<file path="src/rtl/ttl74193_stepper.sv">
// ---------------------------------------------------------------------------
// ttl74193_stepper
//
// Drives the CPu / CPd / CLR / /LD / D..A inputs of a 74193 up/down counter
// so that the counter reaches a requested 4-bit value. A shadow copy of the
// counter is kept in `cur`; a step request walks the shorter way around the
// mod-16 ring (a distance of 8 goes up). Every strobe is held active for
// PULSE_LOW cycles and followed by PULSE_GAP idle cycles so it survives the
// counter's input debounce.
//
// Optional feature (compile-time macro STEP_VERIFY_EN):
//   In the last cycle of every gap, q_fb is compared with the shadow value.
//   A mismatch sets the sticky err flag, abandons the remaining steps and
//   finishes the operation. Without the macro q_fb is unused and err is 0.
//
// Parameters:
//   PULSE_LOW  clk cycles a count/load/clear strobe is held active (>=1)
//   PULSE_GAP  clk cycles of idle between consecutive strobes (>=1)
//   TMR_W      phase timer width, must hold max(PULSE_LOW, PULSE_GAP)
//
// Ports:
//   clk       system clock
//   rst       asynchronous reset, active low
//   start     one-cycle request to step the counter to `target`
//   target    requested counter value, sampled with start
//   load_req  one-cycle request to parallel-load `load_val`
//   load_val  value to load, sampled with load_req
//   clr_req   one-cycle request to clear the counter
//   q_fb      counter QD..QA feedback (STEP_VERIFY_EN only)
//   cpu       up-count strobe, active low
//   cpd       down-count strobe, active low
//   clr       counter clear, active high
//   ld        counter parallel load, active low
//   dcba      parallel data {D,C,B,A}
//   cur       shadow counter value
//   busy      high whenever an operation is in progress
//   done      one-cycle completion pulse
//   err       sticky step-mismatch flag
// ---------------------------------------------------------------------------
module ttl74193_stepper #(
    parameter int PULSE_LOW = 20000,
    parameter int PULSE_GAP = 20000,
    parameter int TMR_W     = 20
) (
    input  logic       clk,
    input  logic       rst,
    input  logic       start,
    input  logic [3:0] target,
    input  logic       load_req,
    input  logic [3:0] load_val,
    input  logic       clr_req,
    input  logic [3:0] q_fb,
    output logic       cpu,
    output logic       cpd,
    output logic       clr,
    output logic       ld,
    output logic [3:0] dcba,
    output logic [3:0] cur,
    output logic       busy,
    output logic       done,
    output logic       err
);

    typedef enum logic [2:0] {
        S_IDLE,
        S_CLR,
        S_LOAD,
        S_STROBE,
        S_GAP,
        S_DONE
    } state_t;

    localparam logic [TMR_W-1:0] LOW_LAST = TMR_W'(PULSE_LOW - 1);
    localparam logic [TMR_W-1:0] GAP_LAST = TMR_W'(PULSE_GAP - 1);

    state_t             state_q, state_d;
    logic [TMR_W-1:0]   tmr_q,   tmr_d;
    logic [3:0]         cur_q,   cur_d;
    logic [3:0]         steps_q, steps_d;
    logic               up_q,    up_d;
    logic [3:0]         dcba_q,  dcba_d;
    logic               err_q,   err_d;

    // Ring distances in both directions; 4-bit subtraction gives the wrap.
    logic [3:0] dist_up;
    logic [3:0] dist_dn;
    logic       fb_mismatch;

    assign dist_up = target - cur_q;
    assign dist_dn = cur_q - target;

`ifdef STEP_VERIFY_EN
    assign fb_mismatch = (q_fb != cur_q);
`else
    logic unused_q_fb;
    assign unused_q_fb = ^q_fb;
    assign fb_mismatch = 1'b0;
`endif

    // NOTE: every variable driven here gets a default first, so no path
    // through the case statement leaves one unassigned and infers a latch.
    always_comb begin
        state_d = state_q;
        tmr_d   = tmr_q;
        cur_d   = cur_q;
        steps_d = steps_q;
        up_d    = up_q;
        dcba_d  = dcba_q;
        err_d   = err_q;

        unique case (state_q)
            S_IDLE: begin
                tmr_d = '0;
                if (clr_req) begin
                    state_d = S_CLR;
                end else if (load_req) begin
                    dcba_d  = load_val;
                    state_d = S_LOAD;
                end else if (start) begin
                    if (dist_up <= dist_dn) begin
                        up_d    = 1'b1;
                        steps_d = dist_up;
                    end else begin
                        up_d    = 1'b0;
                        steps_d = dist_dn;
                    end
                    // Both distances are zero only when already at target.
                    state_d = (dist_up == 4'd0) ? S_DONE : S_STROBE;
                end
            end

            S_CLR: begin
                if (tmr_q == LOW_LAST) begin
                    tmr_d   = '0;
                    cur_d   = 4'd0;
                    steps_d = 4'd0;
                    state_d = S_GAP;
                end else begin
                    tmr_d = tmr_q + TMR_W'(1);
                end
            end

            S_LOAD: begin
                if (tmr_q == LOW_LAST) begin
                    tmr_d   = '0;
                    cur_d   = dcba_q;
                    steps_d = 4'd0;
                    state_d = S_GAP;
                end else begin
                    tmr_d = tmr_q + TMR_W'(1);
                end
            end

            S_STROBE: begin
                if (tmr_q == LOW_LAST) begin
                    tmr_d   = '0;
                    cur_d   = up_q ? (cur_q + 4'd1) : (cur_q - 4'd1);
                    steps_d = steps_q - 4'd1;
                    state_d = S_GAP;
                end else begin
                    tmr_d = tmr_q + TMR_W'(1);
                end
            end

            S_GAP: begin
                if (tmr_q == GAP_LAST) begin
                    tmr_d = '0;
                    if (fb_mismatch) begin
                        // Counter disagrees with the shadow: stop stepping.
                        err_d   = 1'b1;
                        state_d = S_DONE;
                    end else if (steps_q != 4'd0) begin
                        state_d = S_STROBE;
                    end else begin
                        state_d = S_DONE;
                    end
                end else begin
                    tmr_d = tmr_q + TMR_W'(1);
                end
            end

            S_DONE: begin
                state_d = S_IDLE;
            end

            default: begin
                state_d = S_IDLE;
            end
        endcase
    end

    // NOTE: state registers use non-blocking assignments so every flop
    // samples the pre-edge value of every other flop.
    always_ff @(posedge clk or negedge rst) begin
        if (!rst) begin
            state_q <= S_IDLE;
            tmr_q   <= '0;
            cur_q   <= 4'd0;
            steps_q <= 4'd0;
            up_q    <= 1'b1;
            dcba_q  <= 4'd0;
            err_q   <= 1'b0;
        end else begin
            state_q <= state_d;
            tmr_q   <= tmr_d;
            cur_q   <= cur_d;
            steps_q <= steps_d;
            up_q    <= up_d;
            dcba_q  <= dcba_d;
            err_q   <= err_d;
        end
    end

    // Strobes decode from the registered state only, so each one is a clean
    // level for its whole phase and the two count strobes are exclusive.
    assign cpu  = !((state_q == S_STROBE) &&  up_q);
    assign cpd  = !((state_q == S_STROBE) && !up_q);
    assign clr  = (state_q == S_CLR);
    assign ld   = !(state_q == S_LOAD);
    assign dcba = dcba_q;
    assign cur  = cur_q;
    assign busy = (state_q != S_IDLE);
    assign done = (state_q == S_DONE);

`ifdef STEP_VERIFY_EN
    assign err = err_q;
`else
    assign err = 1'b0;
    logic unused_err_q;
    assign unused_err_q = err_q & err_d;
`endif

endmodule

</file>
<file path="config.mk">
export PLATFORM = asap7
export DESIGN_NAME = ttl74193_stepper
export DESIGN_NICKNAME = d
export VERILOG_FILES = /design/src/rtl/ttl74193_stepper.sv
export SDC_FILE = /design/constraint.sdc
export NUM_CORES = 1
export LEC_CHECK = 0
export BUFFER_PORTS_ARGS = -buffer_cell BUFx2_ASAP7_75t_R
export CORE_MARGIN = 1
export CORE_UTILIZATION = 59
export CORNER = TC
export DETAILED_ROUTE_END_ITERATION = 12
export PLACE_DENSITY = 0.87
export SLEW_MARGIN = 20
export SYNTH_ARGS = -nofsm -noshare
export SYNTH_HDL_FRONTEND = slang
export SYNTH_SLANG_ARGS = --single-unit
</file>
<file path="constraint.sdc">
# times in ps, capacitances in fF
create_clock -name clk -period 550 [get_ports clk]
set_clock_uncertainty 10 [all_clocks]
set_input_delay 27.5 -clock clk [delete_from_list [all_inputs] [get_ports clk]]
set_output_delay 27.5 -clock clk [all_outputs]
set_load 1 [all_outputs]
</file>
==> results of run 1 <==
-- sequential cells by signal, indices dropped and copies added, names as in the netlist --
name	flops
cur	4
state_q	3
steps_q	4
tmr_q	20
up_q	1
dcba	4
-- cells by family after synthesis --
group | count (synthesis) | share of synthesized area [%]
flops | 36 | 39.7
compound gates | 69 | 22.0
other cells | 2 | 0.254
fa+ha+maj | 5 | 2.54
buf+inv | 41 | 6.23
xor+xnor | 10 | 4.66
simple gates | 91 | 24.6
-- power by group --
| part | leakage, nW | total [mW] | internal, mW | switching (mW) |
|---|---|---|---|---|
| Clock | 1.04 | 0.0525 | 0.0242 | 0.0283 |
| Sequential | 5.40 | 0.0447 | 0.0447 | 0 |
| Combinational | 25.9 | 0.0111 | 0.00439 | 0.00670 |
| Total | 32.3 | 0.108 | 0.0732 | 0.0350 |
-- metal layers --
metal | vias up | wire length [um] | global-route usage, %
M3 | 189 | 318 | 18.1
M6 | 0 | 0 | 0
M5 | 0 | 25 | 2.93
M1 | 983 | - | -
M7 | - | 0 | 0
M2 | 1435 | 226 | 21.0
M4 | 25 | 80 | 2.45
-- placed cells by master (no fill, tap or decap), types with 3 or more instances in the layout --
| master | instances |
|---|---|
| AND2x2 | 6 |
| AND3x1 | 19 |
| AND4x1 | 3 |
| AND5x1 | 3 |
| AO21x1 | 21 |
| AO221x1 | 4 |
| AO22x1 | 4 |
| AO32x1 | 4 |
| BUFx2 | 42 |
| DFFASRHQNx1 | 36 |
| FAx1 | 3 |
| INVx1 | 30 |
| NAND2x1 | 27 |
| NOR2x1 | 3 |
| OA211x2 | 6 |
| OA21x2 | 16 |
| OAI21x1 | 9 |
| OR2x2 | 4 |
| OR3x1 | 14 |
| OR4x1 | 7 |
| TIEHIx1 | 36 |
| XNOR2x2 | 6 |
| XOR2x2 | 4 |
-- layout make-up --
class                           instances  area share, %
Sequential cell                        36           33.9
Timing Repair Buffer                   37           6.70
Clock inverter                          1          0.290
Inverter                               30           3.26
Clock buffer                            7           1.85
Tie cell                               37           4.02
Tap cell                               54           3.91
Multi-Input combinational cell        175           46.1
-- tightest hold or removal path, cell delays in order --
cell	delay, ps
BUFx2	21
AO21x1	23
OA21x2	16
-- path summary, 6_finish.rpt --
path	slack, ps	start	cells after the start	end
worst max-delay path	67	tmr_q[0]	7	tmr_q[19]
worst min-delay path	1	load_req	3	dcba[1]
worst max register to register	67	tmr_q[0]	7	tmr_q[19]
worst min register to register	49	tmr_q[11]	1	tmr_q[11]
max in group asynchronous	453	rst	2	up_q
min in group asynchronous	1	rst	2	tmr_q[16]
==> results.toml, run 1 <==
[setup_path]
arrival_ps = 514
start_kind = "flip-flop"
critPathBufInv = 0
critPathTopFamily = "simple AND/OR/NAND/NOR gates"
crit_chain = "OR5x1 > OR5x1 > OR4x1 > OR4x1 > OR4x1 > XOR2x2 > AND2x2"
cp-end-kind = "flip-flop"
critical_path_peak_fanout = 9
crit_top_cell = "OR4x1"
crit_type = "reg2reg"
crit_slowest_cell = "DFFASRHQNx1"
slowest_delay_ps = 86
crit_required_ps = 581

[logic_synthesis]
ys_ff_latch = 36
ys_seq_area_share_pct = 39.7
synth_warnings = 1
synthArstFlopShare_pct = 100
avgSynthCellArea_um2 = 0.135
syn_inst = 254
yosysMostFrequentCell = "DFFASRHQNx1"
synth.cell_area_um2 = 34.4
synth_cell_types = 33
synthDominantCellAreaShare_pct = 39.7
synth_area_leaders = "DFFASRHQNx1 40%, NAND2x1 6.9%, AO21x1 5.3%, AND3x1 4.8%, OA21x2 4.7%"
yosysTopAreaCell = "DFFASRHQNx1"
synth_common_cells = "36 x DFFASRHQNx1, 30 x INVx1, 27 x NAND2x1, 21 x AO21x1, 19 x AND3x1"
dominantRegCellSynth = "DFFASRHQNx1"

[finish]
seq_area_um2 = 13.6
drive_gt1_share_pct = 28.2
stdcell_count = 377
fillers = 289
syn2layout_area_growth_pct = 16.9
multiInputGateArea_um2 = 18.5
fin_nets = 342
stdcell_area_um2 = 40.2
antenna_cells = 0
final_util_pct = 73.0

[sta]
max_slew.worst_pin.slew_ps = 160
maxSlewHeadroom_pct = 50.1
drv_slew = 0
holdWs_ps = 1.28
setup_slack_ps = 67.1
final_hold_viol_count = 0
rsz0062_at_grt = "false"
fin_crit_sh_pct = 87.8
fmax_mhz = 2070
min_period_ps = 483
tns_ps = 0
setup_viol = 0

[global_route]
first_global_vias = 2391
grt_max_degree = 37
grt_use_total_pct = 9.08
grt.overflow.total = 0
grt_pass1_wl_um = 1060

[power]
power_mw = 0.108
vdd_drop_max_mv = 0.851
p_per_area_mw_per_mm2 = 2690
power.leakage_nw = 32.3

[clock_tree]
root_buffer = "BUFx2"
numCtsBuffers = 5
cts_tree = "built"
postCtsSetupRepairBufs = 0
clock_path_buffers = 2
clock_latency_ps = 56
post_cts_resized = 0
clkTransAtPathRegs_ps = 36
cts.sinks = 36
ctsHtreeMaxLevel = 2
cts_hold_buf = 11

[route]
routed_wirelength_um = 650
vias_per_cell = 6.98
wl_per_cell_um = 1.72
dr.pass1.iters = 4
vias = 2632
first_iter_violations = 63
drc = 0
final_antenna_net_count = 0

[die]
start_util_pct = 62.4
core.rowCount = 27
dieArea_um2 = 92.9
die_w_um = 9.64
top_level_ports = 32
core_um2 = 55.1
dieHeight_um = 9.64

[placement]
dp_hpwl_um = 469
port_buffers = 26
gp_congestion = 0.571
placed_area_um2 = 38.6
pre_cts_slack_ps = 73.5
dp.cells = 358

[worst_hold_path]
hp-class = "in2reg"

[status]
run_status = "finished clean"

[flow_run]
maxCapViolations = 0
No activity file was read; power rests on OpenSTA's default activity.
==> run 2: changes to the inputs <==
Settings changed: CTS_BUF_LIST set to BUFx16f_ASAP7_75t_R.
==> results.toml, run 2 (synthesis gave the netlist of run 1 again) <==
[status]
run_status = "finished clean"

[clock_tree]
postCtsSetupRepairBufs = 0
cts.sinks = 36
numCtsBuffers = 5
clock_latency_ps = 40
clkTransAtPathRegs_ps = 11
root_buffer = "BUFx16f"
cts_tree = "built"
ctsHtreeMaxLevel = 2
clock_path_buffers = 2

[sta]
fmax_mhz = 2080
setup_slack_ps = 68.7
fin_crit_sh_pct = 87.5
holdWs_ps = 1.84
max_slew.worst_pin.slew_ps = 161
min_period_ps = 481
drv_slew = 0
maxSlewHeadroom_pct = 49.7
setup_viol = 0
tns_ps = 0
rsz0062_at_grt = "false"
final_hold_viol_count = 0

[placement]
dp.cells = 358
gp_congestion = 0.571
port_buffers = 26
pre_cts_slack_ps = 73.5
dp_hpwl_um = 469

[route]
routed_wirelength_um = 634
wl_per_cell_um = 1.72
final_antenna_net_count = 0
vias = 2622
vias_per_cell = 7.11
drc = 0
first_iter_violations = 46
dr.pass1.iters = 4

[global_route]
use_m4_pct = 2.58
gr-usage-m2_pct = 20.6
grt.overflow.total = 0
m3_usage_pct = 17.6
grt_max_degree = 37
grt_use_total_pct = 8.82
top_usage_layer = "M2"
grt_pass1_wl_um = 1030
first_global_vias = 2302

[finish]
largest_reg_flops = 20
fin_nets = 334
drive_gt1_share_pct = 26.3
syn2layout_area_growth_pct = 18.1
final_util_pct = 73.7
layout_common_cells = "36 x DFFASRHQNx1, 36 x TIEHIx1, 30 x INVx1, 29 x BUFx2, 27 x NAND2x1"
stdcell_count = 369
antenna_cells = 0
regMostFlops = "tmr_q"

[die]
die_w_um = 9.64
core.rowCount = 27
core_um2 = 55.1
start_util_pct = 62.4
top_level_ports = 32
dieArea_um2 = 92.9
dieHeight_um = 9.64

[setup_path]
critical_path_peak_fanout = 9
crit_slowest_cell = "OR5x1"
start_kind = "flip-flop"
crit_required_ps = 562
crit_top_cell = "OR4x1"
arrival_ps = 494
crit_chain = "OR5x1 > OR5x1 > OR4x1 > OR4x1 > OR4x1 > XOR2x2 > AND2x2"
slowest_delay_ps = 80
crit_type = "reg2reg"
cp-end-kind = "flip-flop"

[power]
vdd_drop_max_mv = 1.82
p_per_area_mw_per_mm2 = 3820
power.leakage_nw = 33.5

[worst_hold_path]
hp-class = "in2reg"

[flow_run]
maxCapViolations = 0
run 2: cell count changes in the layout (fill, tap and decap cells not counted):
| cell | change |
|---|---|
| BUFx10 | -1 |
| BUFx16f | +5 |
| BUFx2 | -13 |
| BUFx8 | -1 |
| INVx2 | +2 |
run 2: worst paths after layout:
| check | slack [ps] | to | start | depth (start not counted) |
|---|---|---|---|---|
| min in group asynchronous | 6 | tmr_q[3] | rst | 1 |
| hold reg to reg | 51 | tmr_q[11] | tmr_q[11] | 1 |
| hold / removal | 2 | dcba[1] | load_val[1] | 2 |
| max in group asynchronous | 447 | up_q | rst | 1 |
| setup reg to reg | 69 | tmr_q[19] | tmr_q[0] | 7 |
| setup / recovery | 69 | tmr_q[19] | tmr_q[0] | 7 |
run 2: through the flow:
| step | total power [mW] | cell area (um2) |
|---|---|---|
| final | 0.155 | 40.6 |
| after detailed placement | 0.0562 | 38.6 |
| after floorplan | 0.0524 | 35.9 |
| after global routing | 0.159 | 40.6 |
| after global placement | 0.0561 | 38.6 |
| after CTS | 0.155 | 40.4 |
run 2: layout make-up:
class,count,area [um2]
Multi-Input combinational cell,175,18.5
Sequential cell,36,13.6
Fill cell,285,14.5
Clock inverter,3,0.233
Timing Repair Buffer,29,2.11
Tap cell,54,1.57
Tie cell,37,1.62
Inverter,30,1.31
Clock buffer,5,1.60
run 2: where the power goes:
group / total [mW] / switching, mW / internal (mW)
logic: 0.0103 / 0.00655 / 0.00376
registers: 0.0456 / 0 / 0.0455
clock network: 0.0995 / 0.0344 / 0.0650
total: 0.155 / 0.0410 / 0.114
run 2: critical path, delay by kind of cell (launching register included):
| kind | cells | cell delay, ps |
|---|---|---|
| xor gates and xnor gates | 1 | 36 |
| DFF | 1 | 78 |
| and+or+nand+nor | 6 | 337 |
run 2: what timing repair did:
action | 4_1_cts | 5_1_grt
resized for setup | 0 | 0
hold buffers | 0 | 3
endpoints found under the hold margin | 0 | 3
run 2: routing by layer:
layer | wire, um | share of wire [%]
M2 | 223 | 35
M4 | 76 | 12
M3 | 311 | 49
M6 | 0 | 0
M7 | 0 | 0
M5 | 22 | 3.5
==> run 3: changes to the inputs <==
Settings changed: CORE_UTILIZATION 59 to 56, PLACE_DENSITY 0.87 to 0.84.
==> results.toml, run 3 (synthesis gave the netlist of run 1 again) <==
[route]
wl_m2_um = 217
top_layer_used = "M5"
vias = 2547
dr_wl_m3_um = 311
routed_wirelength_um = 620
final_antenna_net_count = 0
vias_per_cell = 6.92
wl_per_cell_um = 1.68
drc = 0
dr.pass1.iters = 4
wl_m4_um = 75
first_iter_violations = 72

[sta]
min_period_ps = 478
drv_slew = 0
setup_viol = 0
holdWs_ps = 1.50
max_slew.worst_pin.slew_ps = 158
fin_crit_sh_pct = 87.0
final_hold_viol_count = 0
maxSlewHeadroom_pct = 50.7
setup_slack_ps = 71.6
fmax_mhz = 2090
rsz0062_at_grt = "false"
tns_ps = 0

[clock_tree]
clkTransAtPathRegs_ps = 11
cts_hold_buf = 0
postCtsSetupRepairBufs = 0
cts_tree = "built"
clock_latency_ps = 40
cts.sinks = 36
clock_path_buffers = 2
post_cts_resized = 0
numCtsBuffers = 5
root_buffer = "BUFx16f"
ctsHtreeMaxLevel = 2

[setup_path]
crit_required_ps = 563
crit_type = "reg2reg"
cp-end-kind = "flip-flop"
critical_path_peak_fanout = 9
start_kind = "flip-flop"
arrival_ps = 491

[placement]
port_buffers = 26
pre_cts_slack_ps = 75.6
gp_congestion = 0.573
dp_hpwl_um = 471

[global_route]
grt_max_degree = 37
grt_pass1_wl_um = 1060
first_global_vias = 2337
grt_use_total_pct = 8.26
grt.overflow.total = 0

[die]
die_w_um = 9.84
dieArea_um2 = 96.8
top_level_ports = 32
core.rowCount = 28
start_util_pct = 58.5
core_um2 = 58.8
dieHeight_um = 9.84

[finish]
largest_reg_flops = 20
antenna_cells = 0
drive_gt1_share_pct = 25.6
syn2layout_area_growth_pct = 17.5
layout_common_cells = "36 x DFFASRHQNx1, 36 x TIEHIx1, 30 x INVx1, 27 x NAND2x1, 26 x BUFx2"
fillers = 312
final_util_pct = 68.8
fin_nets = 331
regMostFlops = "tmr_q"

[power]
vdd_drop_max_mv = 1.81
power.leakage_nw = 33.2
p_per_area_mw_per_mm2 = 3760
power_mw = 0.152

[worst_hold_path]
hp-class = "in2reg"

[flow_run]
maxCapViolations = 0

[status]
run_status = "finished clean"
run 3: changes by cell type in the layout (fill, tap and decap cells not counted):
cell / before / now
BUFx2: 29 / 26
INVx3: 0 / 1
INVx6: 1 / 0
run 3: final timing paths:
check / startpoint / endpoint / slack [ps] / cells after the start
max in group asynchronous: rst / up_q / 453 / 1
hold reg to reg: tmr_q[11] / tmr_q[11] / 53 / 1
setup / recovery: tmr_q[0] / tmr_q[19] / 72 / 7
min in group asynchronous: rst / tmr_q[15] / 4 / 1
setup reg to reg: tmr_q[0] / tmr_q[19] / 72 / 7
hold / removal: load_val[1] / dcba[1] / 1 / 2
run 3: cell type report:
| cell class | count | area, um2 | share of cell area, % |
|---|---|---|---|
| tie | 37 | 1.62 | 4.00 |
| inverter | 30 | 1.31 | 3.25 |
| clock buffer | 5 | 1.60 | 3.97 |
| multi-input combinational | 175 | 18.5 | 45.8 |
| clock inverter | 3 | 0.190 | 0.469 |
| tap | 56 | 1.63 | 4.04 |
| sequential | 36 | 13.6 | 33.8 |
| timing repair buffer | 26 | 1.90 | 4.69 |
run 3: layer usage:
layer  GRT usage [%]  vias up
M1                 -      961
M2              18.7     1393
M3              16.5      169
M4              3.25       24
M5              1.91        0
M6                 0        0
M7                 0        -
run 3: where the power goes:
part | internal [mW] | switching (mW)
Clock | 0.0642 | 0.0325
Combinational | 0.00349 | 0.00637
Sequential | 0.0456 | 0
run 3: metrics by stage:
| step | std cells | cell area, um2 |
|---|---|---|
| 2_1_floorplan | 289 | 35.9 |
| 3_3_place_gp | 360 | 38.6 |
| 6_report | 368 | 40.4 |
| 5_1_grt | 368 | 40.4 |
| 3_5_place_dp | 360 | 38.6 |
| 4_1_cts | 368 | 40.4 |
run 3: critical path: stages (launching register included):
cell and delay (ps):
DFFASRHQNx1 77, OR5x1 73, OR5x1 79, OR4x1 59, OR4x1 58, OR4x1 48
XOR2x2 36, AND2x2 19
